## src/rtl/mem_seq_pkg.sv

```systemverilog
// Shared definitions for the memory request sequencer.
//   ADDR_W    : memory address width (16 words)
//   DATA_W    : memory data width
//   mem_req_t : one buffered request {we, addr, wdata}
package mem_seq_pkg;

  localparam int ADDR_W = 4;
  localparam int DATA_W = 32;

  typedef struct packed {
    logic              we;
    logic [ADDR_W-1:0] addr;
    logic [DATA_W-1:0] wdata;
  } mem_req_t;

endpackage

```

## src/rtl/mem_req_fifo.sv

```systemverilog
// In-order request buffer built from register storage, so the head entry
// is available combinationally in the same cycle it becomes the oldest.
// Ports:
//   clk, rst   : clock, asynchronous active-high reset
//   push       : write push_data (ignored when full, even with a pop)
//   push_data  : request to store
//   pop        : drop the head entry (ignored when empty)
//   full/empty : occupancy flags
//   head       : oldest stored request
module mem_req_fifo
  import mem_seq_pkg::*;
#(
  parameter int DEPTH = 4
) (
  input  logic     clk,
  input  logic     rst,
  input  logic     push,
  input  mem_req_t push_data,
  input  logic     pop,
  output logic     full,
  output logic     empty,
  output mem_req_t head
);

  localparam int PTR_W = $clog2(DEPTH);
  localparam int CNT_W = PTR_W + 1;

  logic [PTR_W-1:0] wr_ptr_q, wr_ptr_d;
  logic [PTR_W-1:0] rd_ptr_q, rd_ptr_d;
  logic [CNT_W-1:0] count_q, count_d;
  logic             do_push, do_pop;
  mem_req_t         mem_q [DEPTH];

  // Occupancy flags, qualified push/pop and next pointer/count values.
  always_comb begin
    full     = (count_q == CNT_W'(DEPTH));
    empty    = (count_q == '0);
    head     = mem_q[rd_ptr_q];
    do_push  = push && !full;
    do_pop   = pop && !empty;
    wr_ptr_d = wr_ptr_q;
    rd_ptr_d = rd_ptr_q;
    count_d  = count_q;
    // DEPTH is a power of two, so pointers wrap by natural overflow.
    if (do_push) begin
      wr_ptr_d = wr_ptr_q + PTR_W'(1);
    end else begin
      wr_ptr_d = wr_ptr_q;
    end
    if (do_pop) begin
      rd_ptr_d = rd_ptr_q + PTR_W'(1);
    end else begin
      rd_ptr_d = rd_ptr_q;
    end
    case ({do_push, do_pop})
      2'b10:   count_d = count_q + CNT_W'(1);
      2'b01:   count_d = count_q - CNT_W'(1);
      default: count_d = count_q;
    endcase
  end

  // Pointer and count registers.
  always_ff @(posedge clk or posedge rst) begin
    if (rst) begin
      wr_ptr_q <= '0;
      rd_ptr_q <= '0;
      count_q  <= '0;
    end else begin
      wr_ptr_q <= wr_ptr_d;
      rd_ptr_q <= rd_ptr_d;
      count_q  <= count_d;
    end
  end

  // Entry storage; cleared on reset so the head never carries stale data.
  always_ff @(posedge clk or posedge rst) begin
    if (rst) begin
      for (int i = 0; i < DEPTH; i++) begin
        mem_q[i] <= '0;
      end
    end else if (do_push) begin
      mem_q[wr_ptr_q] <= push_data;
    end
  end

endmodule

```

## src/rtl/mem_req_sequencer.sv

```systemverilog
// Upstream command stage for a 16x32 memory. Buffers read/write requests
// in order, issues at most one memory operation per cycle from the FIFO
// head, and returns read data through a single-entry response register.
// Ports:
//   clk, rst                     : clock, asynchronous active-high reset
//   req_valid/req_ready          : request handshake
//   req_we/req_addr/req_wdata    : request payload (wdata ignored for reads)
//   rsp_valid/rsp_ready/rsp_rdata: read response handshake and data
//   mem_en/mem_re                : memory write / read enables (never both)
//   mem_addr/mem_wdata           : memory address and write data (0 when idle)
//   mem_rdata/mem_valid          : registered read data and its valid flag
//   rd_err                       : sticky flag, read returned without mem_valid
module mem_req_sequencer #(
  parameter int ADDR_W     = mem_seq_pkg::ADDR_W,
  parameter int DATA_W     = mem_seq_pkg::DATA_W,
  parameter int FIFO_DEPTH = 4
) (
  input  logic              clk,
  input  logic              rst,
  input  logic              req_valid,
  output logic              req_ready,
  input  logic              req_we,
  input  logic [ADDR_W-1:0] req_addr,
  input  logic [DATA_W-1:0] req_wdata,
  output logic              rsp_valid,
  input  logic              rsp_ready,
  output logic [DATA_W-1:0] rsp_rdata,
  output logic              mem_en,
  output logic              mem_re,
  output logic [ADDR_W-1:0] mem_addr,
  output logic [DATA_W-1:0] mem_wdata,
  input  logic [DATA_W-1:0] mem_rdata,
  input  logic              mem_valid,
  output logic              rd_err
);

  import mem_seq_pkg::*;

  logic              fifo_full, fifo_empty;
  logic              push, pop;
  logic              issue_wr, issue_rd;
  mem_req_t          req_in, head;
  logic              rd_pend_q, rd_pend_d;
  logic              rsp_valid_q, rsp_valid_d;
  logic [DATA_W-1:0] rsp_rdata_q, rsp_rdata_d;
  logic              rd_err_q, rd_err_d;

  mem_req_fifo #(
    .DEPTH (FIFO_DEPTH)
  ) u_fifo (
    .clk       (clk),
    .rst       (rst),
    .push      (push),
    .push_data (req_in),
    .pop       (pop),
    .full      (fifo_full),
    .empty     (fifo_empty),
    .head      (head)
  );

  // Request acceptance: a full buffer refuses even if the head pops now.
  always_comb begin
    req_ready    = !fifo_full;
    push         = req_valid && !fifo_full;
    req_in.we    = req_we;
    req_in.addr  = req_addr;
    req_in.wdata = req_wdata;
  end

  // Issue from the FIFO head. A read waits until the previous read has
  // returned and its response has been taken, so the single response
  // register can never be overwritten; writes are never blocked.
  always_comb begin
    issue_wr = 1'b0;
    issue_rd = 1'b0;
    if (!fifo_empty) begin
      if (head.we) begin
        issue_wr = 1'b1;
      end else if (!rd_pend_q && !rsp_valid_q) begin
        issue_rd = 1'b1;
      end else begin
        issue_rd = 1'b0;
      end
    end else begin
      issue_wr = 1'b0;
    end
    pop       = issue_wr || issue_rd;
    mem_en    = issue_wr;
    mem_re    = issue_rd;
    mem_addr  = pop ? head.addr : '0;
    mem_wdata = issue_wr ? head.wdata : '0;
  end

  // Read return and response hold. rd_pend marks the cycle in which the
  // memory presents the data captured at the end of the issue cycle.
  always_comb begin
    rd_pend_d   = issue_rd;
    rsp_valid_d = rsp_valid_q;
    rsp_rdata_d = rsp_rdata_q;
    if (rd_pend_q) begin
      rsp_valid_d = 1'b1;
      rsp_rdata_d = mem_rdata;
    end else if (rsp_valid_q && rsp_ready) begin
      rsp_valid_d = 1'b0;
    end else begin
      rsp_valid_d = rsp_valid_q;
    end
    // Data is still captured when mem_valid is missing; only the flag records it.
    rd_err_d  = rd_err_q || (rd_pend_q && !mem_valid);
    rsp_valid = rsp_valid_q;
    rsp_rdata = rsp_rdata_q;
    rd_err    = rd_err_q;
  end

  // Read-tracking, response and error registers.
  always_ff @(posedge clk or posedge rst) begin
    if (rst) begin
      rd_pend_q   <= 1'b0;
      rsp_valid_q <= 1'b0;
      rsp_rdata_q <= '0;
      rd_err_q    <= 1'b0;
    end else begin
      rd_pend_q   <= rd_pend_d;
      rsp_valid_q <= rsp_valid_d;
      rsp_rdata_q <= rsp_rdata_d;
      rd_err_q    <= rd_err_d;
    end
  end

endmodule

```

## config.mk

```make
export PLATFORM = ihp-sg13g2
export DESIGN_NAME = mem_req_sequencer
export DESIGN_NICKNAME = d
export VERILOG_FILES = /design/src/rtl/mem_seq_pkg.sv /design/src/rtl/mem_req_fifo.sv /design/src/rtl/mem_req_sequencer.sv
export SDC_FILE = /design/constraint.sdc
export NUM_CORES = 1
export LEC_CHECK = 0
export BUFFER_PORTS_ARGS = -buffer_cell sg13g2_buf_2
export CAP_MARGIN = 40
export CORE_ASPECT_RATIO = 0.8
export CORE_MARGIN = 20
export CORE_UTILIZATION = 40
export CTS_BUF_LIST = sg13g2_buf_16
export DETAILED_ROUTE_END_ITERATION = 12
export GPL_TIMING_DRIVEN = 0
export PLACE_DENSITY = 0.62
export SYNTH_ARGS = -nofsm -noshare
export SYNTH_HDL_FRONTEND = slang
export SYNTH_SLANG_ARGS = --single-unit
```

## constraint.sdc

```tcl
create_clock -name clk -period 5.1 [get_ports clk]
set_clock_uncertainty 0.05 [all_clocks]
set_input_delay 0.765 -clock clk [delete_from_list [all_inputs] [get_ports clk]]
set_output_delay 0.765 -clock clk [all_outputs]
set_load 0.005 [all_outputs]
```

# Yosys cells after proc, flatten, opt, wreduce, memory -nomap -nowiden
# Cells that the tools add are included.
# Widths: inputs -> output; s select.
# classes
addsub	4
n_lt_le_gt_ge	3
eq_ne	3
n_mux	16
n_bitwise	2
reduce_logical	17
# op_table
op	count
$bwmux 148	1
$mux 37	3
$bmux 37 s2	1
$demux 37 s2	1
$mux 32	1
$logic_and 1x1->1	7
$mux 1	7
$ge 3x3->1 const B	2
$not 2->3	2
$pmux 3 s2	1
$logic_not 1->1	5
$add 2x1->2 const B	2
$mux 4	1
$reduce_bool 2->1	2
$add 3x1->3 const B	1
$eq 3x3->1 const B	1
$logic_not 3->1	1
$lt 3x1->1 const B	1
$sub 3x1->3 const B	1
$eq 2x1->1 const B	1
$eq 2x2->1 const B	1
$logic_or 1x1->1	2
# word_totals
reg_bits	190
inputBits	74
output_inout_bits	73
wordCells	64

# Logic depth before layout (Yosys ltp)
# Gate-level depths: netlist of run 1.
# depth
depth_word	10
mapped_depth	9
depth_no_buf	5

# By module
# Synthesis of run 1 repeated with hierarchy kept, for this count alone.
# hier_totals
cells_unflattened	539
hier_area_um2	15705.4
# by_module_without_submodules
mod	n_inst	cells_each	area_per_inst_um2	seq_area_each_um2
mem_req_fifo	1	411	12670.0	7593.3
mem_req_sequencer	1	128	3035.5	1714.6

# Least setup slack after synthesis of run 1
# Ideal clock, no wire load.
# synth_path
path_kind	register to output
from	register u_fifo.rd_ptr_q[0]
to	output mem_addr[3]
t_arrival_ps	900
slack_ps	3385
stages_incl_launch_ff	5
n_path_buf	2
cell_sequence	dfrbpq_1 buf_4 buf_1 mux4_1 and2_1
# synth_between
elab_chain_cells	8
elab_cells_between_ends	10
# synth_lines
element	line_no	rtl
start: declaration	mem_req_fifo.sv:29	logic [PTR_W-1:0] rd_ptr_q, rd_ptr_d;
start signal: assignment	mem_req_fifo.sv:70	rd_ptr_q <= rd_ptr_d;
$not 2->3 (not written as such) (*)	mem_req_fifo.sv:38	head = mem_q[rd_ptr_q];
$bmux 37 s2 (*)	mem_req_fifo.sv:38	
$mux 37 (not written as such) (*) (2 in series)	mem_req_fifo.sv:38	
$mux 1	mem_req_sequencer.sv:77	if (head.we) begin
$mux 1	mem_req_sequencer.sv:76	if (!fifo_empty) begin
$logic_or 1x1->1	mem_req_sequencer.sv:87	pop = issue_wr || issue_rd;
$mux 4 (*)	mem_req_sequencer.sv:90	mem_addr = pop ? head.addr : '0;
end: declaration	mem_req_sequencer.sv:30	output logic [ADDR_W-1:0] mem_addr,
# Mark *: on every way between the ends. The rest lies on a longest branch, timed or not. The select of a mux whose other input is x is not followed.

# Worst setup path in the final report of run 1
# layout_path
from	register u_fifo.rd_ptr_q[1]
to	output mem_wdata[13]
# layout_between
elab_chain_cells	7
# layout_lines
element	line_no	rtl
$not 2->3 (not written as such) (*)	mem_req_fifo.sv:38	
$bmux 37 s2 (*)	mem_req_fifo.sv:38	
$mux 37 (not written as such) (*) (2 in series)	mem_req_fifo.sv:38	
$mux 1	mem_req_sequencer.sv:77	
$mux 1	mem_req_sequencer.sv:76	
$mux 32 (*)	mem_req_sequencer.sv:91	mem_wdata = issue_wr ? head.wdata : '0;
end: declaration	mem_req_sequencer.sv:31	output logic [DATA_W-1:0] mem_wdata,
# Marks and branches as above.

==> out/qor.txt, run 1 <==
maximum buffer depth of the clock tree - 3
post-synthesis sequential area ratio - 0.603
gpl congestion - 0.556
pin count of the biggest net entering global routing - 17
total I/O pin count - 147
mapped cell area - 15,400 um2
Die Ht - 216 um
Starting Density - 0.414
Synth area leaders - dfrbpq_1 60%, mux2_1 22%, mux4_1 8.9%
post-CTS sizing - 0
crit path cell chain - buf_8 -> buf_4 -> buf_1 -> buf_4 -> buf_1 -> mux4_1 -> nor2b_1 -> buf_2
main combinational cell family by area after synthesis - multiplexers
area grow syn2layout - 26.1%
failing checks - max-fanout violations
TritonCTS clock tree - built
simple-gate area share of the yosys netlist - 0.0407
Power Dens Cells - 377 nW/um2
antenna cells - 0
Port-buffer cells - 145
leakage dissipation - 1300 nW
initial antenna violation count - 0
fin util - 0.522
post-DR wirelength/cell - 38.9 um
Final Slew Violations - 0
vias per cell - 6.42
DRC - 0
Critical Path Sink Type - primary output
Post-Syn Instances - 536
first-pass GRT wire length - 46,500 um
final hold slack - 0.230 ns
max-fanout violation count - 1
TritonCTS Buffers - 49
Final Hold Vio Count - 0
CTS clk-pin slew, worst paths - 0.02 ns
post-layout worst setup margin - 2.16 ns
Cell Rows - 45
Synth Area per Inst - 28.8 um2
fmax - 0.341 GHz
Data arrival, critical path - 2.12 ns
clock sinks - 190
Syn Nets - 610
die width - 260 um
gr usage total - 0.0741
Distinct cells, synth - 28
Crit Path Max Fanout - 8
dominant synthesized flop cell - dfrbpq_1
xor and xnor fraction of the mapped netlist area - 0.00376
Internal Power - 5.76 mW
CTS Root Cell - buf_16
top cell type's share of synthesized area - 0.603
share of layout cells above drive strength 1 - 0.292
fraction of power spent switching nets - 0.214
routed wire length - 31,100 um
Antenna Nets Post-Route - 0
H-tree depth - 5
unrepaired setup endpoints after global routing - no
Final #Nets - 872
slew at the pin closest to its max-slew limit - 0.445 ns
num tapcells - 0
DPL Wire Length - 23,600 um
max-cap violations - 0
Non-Filler Instances - 798
Worst VDD drop - 3.24 mV
Synth Warn # - 1
most frequent cell after synthesis - dfrbpq_1
post-layout min period - 2.94 ns
Comb pwr share - 0.285
top cells by count, synth - 190 x dfrbpq_1, 185 x mux2_1, 36 x mux4_1
compound-gate portion of the synthesized area - 0.00611
Flop pwr share - 0.452
CP max-delay cell - buf_1
Max-slew headroom - 0.823
Final period util - 0.576
Placed Cells - 747
Core Box Area - 37,300 um2
Die ar. - 56,000 um2
Hold Path Class - reg -> reg
pre-CTS setup slack - 2.43 ns
Hold-fix buffers, CTS - 0
status - complete, but fails checks
Clock Latency Late Sink - 0.29 ns
gr ovfl total - 0
# Post-CTS Setup Buffers - 0
final setup fails - 0
type of the worst setup path - reg -> out
DR pass1 iterations - 4
crit path launch type - flop
synthesis-stage register bit count - 190
Clock power frac - 0.264
Vias - 5,120
multiplexer share of the synthesized area - 0.306
slowest stage delay, CP - 0.37 ns
TNS Setup - 0 ns
dominant cell type by area after synthesis - dfrbpq_1
WP data required - 4.28 ns
1st-iter DRT viols - 255
vias in the first global route - 5,875
Psw - 1.57 mW
==> state kept, by name, summed over array words and instances, names as in the netlist <==
| register | flops |
|---|---|
| rd_err | 1 |
| rsp_rdata | 32 |
| u_fifo.wr_ptr_q | 2 |
| rd_pend_q | 1 |
| u_fifo.mem_q | 148 |
| rsp_valid | 1 |
| u_fifo.rd_ptr_q | 2 |
| u_fifo.count_q | 3 |
==> layout by cell type, fill, tap and decap left out, types with 4 or more instances in the layout <==
cell type	n
nor2b_1	32
buf_8	12
mux4_1	36
inv_1	9
nor3_2	4
and2_1	8
buf_2	154
dfrbpq_1	190
buf_16	49
buf_1	73
buf_4	11
mux2_1	185
o21ai_1	4
==> per-layer routing <==
metal / track usage / wire (um) / vias up
Metal3: 0.119 / 14000 / 28
Metal1: - / - / 2661
Metal4: 0 / 108 / 0
Metal5: 0 / 0 / -
Metal2: 0.185 / 16900 / 2431
==> power groups by stage <==
stage	logic (mW)	clock network [mW]	registers, mW
after global routing	2.26	2.01	3.37
after CTS	2.13	1.95	3.32
final	2.09	1.93	3.31
after global placement	2.02	0	3.31
after detailed placement	2.11	0	3.33
after floorplan	1.46	0	3.26
==> critical path, delay by kind of cell (launching register included) <==
| family | cells | cell delay (ns) |
|---|---|---|
| buffers and inverters | 6 | 1.24 |
| flip-flops | 1 | 0.18 |
| AND/OR/NAND/NOR | 1 | 0.15 |
| multiplexers | 1 | 0.27 |
==> area by class of cell <==
cell class | instances | area (um2)
Buffer | 39 | 575
Clock buffer | 49 | 2220
Clock inverter | 2 | 10.9
Fill cell | 1904 | 17800
Inverter | 8 | 45.4
Multi-Input combinational cell | 299 | 5510
Sequential cell | 190 | 9310
Timing Repair Buffer | 211 | 1790
==> worst paths after layout <==
check	cells past startpoint	to	startpoint	slack, ns
setup reg to reg	11	u_fifo.mem_q[78]$_DFFE_PP0P_	u_fifo.count_q[0]$_DFFE_PP0P_	3.17
min in group asynchronous	4	rsp_rdata[20]$_DFFE_PP0P_	rst	1.05
hold / removal	1	rd_err$_DFF_PP0_	rd_err$_DFF_PP0_	0.23
setup / recovery	8	mem_wdata[13]	u_fifo.rd_ptr_q[1]$_DFFE_PP0P_	2.16
hold reg to reg	1	rd_err$_DFF_PP0_	rd_err$_DFF_PP0_	0.23
max in group asynchronous	6	u_fifo.mem_q[100]$_DFFE_PP0P_	rst	3.40
==> cells by family after synthesis <==
family / after synthesis
mux: 221
flops: 190
simple gates: 65
buf+inv: 47
compound gates: 9
xor+xnor: 4
==> metrics by stage <==
stage / cell area [um2] / power (mW)
after CTS: 19500 / 7.40
after global placement: 16800 / 5.33
final: 19500 / 7.33
after global routing: 19500 / 7.64
after floorplan: 15400 / 4.71
after detailed placement: 17200 / 5.44
(Power assumes the default switching activity.)
==> run 2, diff against run 1 <==
--- a/config.mk
+++ b/config.mk
@@ -5,6 +5,7 @@
 export SDC_FILE = /design/constraint.sdc
 export NUM_CORES = 1
 export LEC_CHECK = 0
+export ABC_AREA = 1
 export BUFFER_PORTS_ARGS = -buffer_cell sg13g2_buf_2
 export CAP_MARGIN = 40
 export CORE_ASPECT_RATIO = 0.8
==> constraint.sdc (replaced) <==
create_clock -name clk -period 3 [get_ports clk]
set_clock_uncertainty 0.05 [all_clocks]
set_input_delay 0.45 -clock clk [delete_from_list [all_inputs] [get_ports clk]]
set_output_delay 0.45 -clock clk [all_outputs]
set_load 0.005 [all_outputs]
==> run 2 against run 1 <==
Compared with the run above: the flow still finishes with violations (max-fanout violations); area after synthesis is 4.0% higher; count of clock-buffer cells in the layout stayed put; critical path type unchanged; design area is 4.4% higher; sequential power up 63%; worst setup slack got worse by 1.6 ns; critical path depth grew 3; sequential share of layout area down 2.0 points; wire length increased by 25%; combinational power grew 67%.
==> out/qor.txt, run 2 <==
most frequent cells in the layout - 190 x dfrbpq_1, 186 x o21ai_1, 160 x nand2_1
R2R depth - 12 (+1)
Power Dens Cells - 600 nW/um2 (+59%)
unrepaired setup endpoints after global routing - no
Placed Cells - 1,167 (+56%)
Die ar. - 57,900 um2 (+3.3%)
slew at the pin closest to its max-slew limit - 0.348 ns (-0.0968 ns)
max-cap violations - 0 (unchanged)
Vias - 7,308 (+43%)
# Post-CTS Setup Buffers - 0 (unchanged)
Worst Hold End - u_fifo.mem_q[102]$_DFFE_PP0P_
maximum buffer depth of the clock tree - 3 (unchanged)
Final #Nets - 1,292 (+48%)
compound-gate portion of the synthesized area - 0.147 (+0.141)
top cells by count, synth - 190 x dfrbpq_1, 186 x o21ai_1, 160 x nand2_1
Antenna Nets Post-Route - 0 (unchanged)
Clock power frac - 0.271 (+0.007)
crit path launch type - flop
post-layout worst setup margin - 0.559 ns (-1.61 ns)
top cell type's share of synthesized area - 0.580 (-0.0232)
Min-Delay Path Depth - 2 (+1)
fraction of power spent switching nets - 0.265 (+0.0503)
Comb pwr share - 0.286 (about the same)
area grow syn2layout - 26.6%
share of layout cells above drive strength 1 - 0.201 (-0.0908)
max-fanout violation count - 1 (unchanged)
R2R Setup Slk - 1.18 ns (-1.99 ns)
Core Box Area - 38,900 um2 (+4.2%)
Hold Path Class - reg -> reg
Synth area leaders - dfrbpq_1 58%, o21ai_1 11%, nand2_1 7.2%
DRC - 0 (unchanged)
dominant synthesized flop cell - dfrbpq_1
Starting Density - 0.413 (-0.000949)
main combinational cell family by area after synthesis - compound AO/OA/AOI/OAI gates
vias per cell - 6.00 (-6.5%)
Final period util - 0.814
simple-gate area share of the yosys netlist - 0.140 (+0.0989)
slowest stage delay, CP - 0.23 ns (-0.14 ns)
multiplexer share of the synthesized area - 0.0407 (-0.266)
Worst VDD drop - 10.2 mV (+210%)
mapped cell area - 16,100 um2 (+4.0%)
crit-path most repeated cell - buf_1
synthesis-stage register bit count - 190 (unchanged)
Non-Filler Instances - 1,218 (+53%)
fmax - 0.410 GHz
max FFs per register - 148 (unchanged)
CTS clk-pin slew, worst paths - 0.02 ns (about the same)
dominant cell type by area after synthesis - dfrbpq_1
routed wire length - 38,800 um (+25%)
Cell Rows - 46 (+2.2%)
gr usage total - 0.0877 (+0.0136)
min-delay src - u_fifo.mem_q[102]$_DFFE_PP0P_
Synth Warn # - 1 (unchanged)
TritonCTS clock tree - built
post-DR wirelength/cell - 31.9 um (-18%)
Synth Area per Inst - 17.4 um2 (-40%)
xor and xnor fraction of the mapped netlist area - 0.00452 (+0.000760)
WP data required - 2.50 ns (-1.78 ns)
commonest non-fill, non-tap cell in the layout - dfrbpq_1
R2R Path End - u_fifo.mem_q[52]$_DFFE_PP0P_
failing checks - max-fanout violations
Port-buffer cells - 146 (+0.69%)
Flop pwr share - 0.444 (-0.008)
antenna cells - 0 (unchanged)
Post-Syn Instances - 924 (+72%)
total I/O pin count - 147 (unchanged)
gr ovfl total - 0 (unchanged)
vias in the first global route - 7,941 (+35%)
initial antenna violation count - 0 (unchanged)
CTS Root Cell - buf_16
Final Hold Vio Count - 0 (unchanged)
pre-CTS setup slack - 0.825 ns (-1.60 ns)
Clock Latency Late Sink - 0.29 ns (about the same)
Internal Power - 8.96 mW (+55%)
pin count of the biggest net entering global routing - 17 (unchanged)
Syn Nets - 998 (+64%)
die width - 264 um (+1.7%)
leakage dissipation - 1300 nW (+0.17%)
final setup fails - 0 (unchanged)
1st-iter DRT viols - 264 (+3.5%)
H-tree depth - 5 (unchanged)
most frequent cell after synthesis - dfrbpq_1
Final Slew Violations - 0 (unchanged)
Die Ht - 219 um (+1.6%)
Hold-fix buffers, CTS - 0 (unchanged)
Distinct cells, synth - 21 (-25%)
first-pass GRT wire length - 58,100 um (+25%)
type of the worst setup path - reg -> out
Data arrival, critical path - 1.94 ns (-0.18 ns)
clock sinks - 190 (unchanged)
CP max-delay cell - buf_1
gpl congestion - 0.511 (-8.0%)
DPL Wire Length - 29,400 um (+25%)
post-layout min period - 2.44 ns
num tapcells - 0 (unchanged)
Power Total - 12.2 mW (+66%)
DR pass1 iterations - 4 (unchanged)
post-synthesis sequential area ratio - 0.580 (-0.0232)
final hold slack - 0.232 ns (+0.00154 ns)
crit path cell chain - buf_8 -> buf_16 -> buf_1 -> nand2_1 -> nand3_1 -> nand3_1 -> buf_8 -> buf_1 -> buf_1 -> a21oi_1 -> buf_2
post-CTS sizing - 0 (unchanged)
Biggest register - u_fifo.mem_q
Worst R2R Start - u_fifo.count_q[0]$_DFFE_PP0P_
TritonCTS Buffers - 49 (unchanged)
Crit Path Max Fanout - 8 (unchanged)
Psw - 3.23 mW (+110%)
Critical Path Sink Type - primary output
Max-slew headroom - 0.861 (+0.0386)
status - complete, but fails checks
[run 2: power groups by stage]
stage | Sequential (mW) | Combinational [mW] | Clock, mW
final | 5.40 | 3.48 | 3.30
after floorplan | 5.36 | 2.08 | 0
after global placement | 5.42 | 3.24 | 0
after detailed placement | 5.42 | 3.48 | 0
after global routing | 5.48 | 3.87 | 3.41
after CTS | 5.40 | 3.52 | 3.31
[run 2: area by class of cell]
| type | instances | area, um2 |
|---|---|---|
| clock inverter | 2 | 10.9 |
| inverter | 86 | 479 |
| buffer | 68 | 943 |
| multi-input combinational | 580 | 5330 |
| timing repair buffer | 243 | 2030 |
| fill | 2236 | 18600 |
| clock buffer | 49 | 2220 |
| sequential | 190 | 9310 |
[run 2: through the flow]
stage	setup TNS, ns	instance area, um2	utilization
6_report	0	20300	0.522
3_3_place_gp	-15.21	17400	0.447
5_1_grt	0	20300	0.522
2_1_floorplan	0	16100	-
3_5_place_dp	0	18100	0.465
4_1_cts	0	20300	0.522
[run 2: worst max path at each step]
stage,start,endpoint,slack [ns],cells past startpoint
floorplan,rst,rd_err$_DFF_PP0_,0.65,1
global placement,rst,u_fifo.mem_q[134]$_DFFE_PP0P_,-0.14,2
detailed placement,u_fifo.rd_ptr_q[0]$_DFFE_PP0P_,mem_wdata[18],0.82,11
CTS,u_fifo.rd_ptr_q[0]$_DFFE_PP0P_,mem_wdata[18],0.50,11
global route,u_fifo.rd_ptr_q[0]$_DFFE_PP0P_,mem_wdata[18],0.39,11
finish,u_fifo.rd_ptr_q[0]$_DFFE_PP0P_,mem_wdata[20],0.56,11
[run 2: kinds of logic after synthesis]
logic type	count (synthesis)
buf+inv	154
flops	190
xor+xnor	5
simple gates	279
mux	36
compound gates	260
[run 2: routing by layer]
layer | routed length [um] | track usage | vias up
Metal4 | 325 | 0 | 2
Metal5 | 0 | 0 | -
Metal3 | 18600 | 0.154 | 76
Metal2 | 19900 | 0.201 | 3459
Metal1 | - | - | 3771
[run 2: critical path, delay by kind of cell, from the launching register on]
kind	cells	cell delay, ns
AND/OR/NAND/NOR	3	0.28
flip-flops	1	0.18
buffers and inverters	7	0.99
AO/OA/AOI/OAI	1	0.20
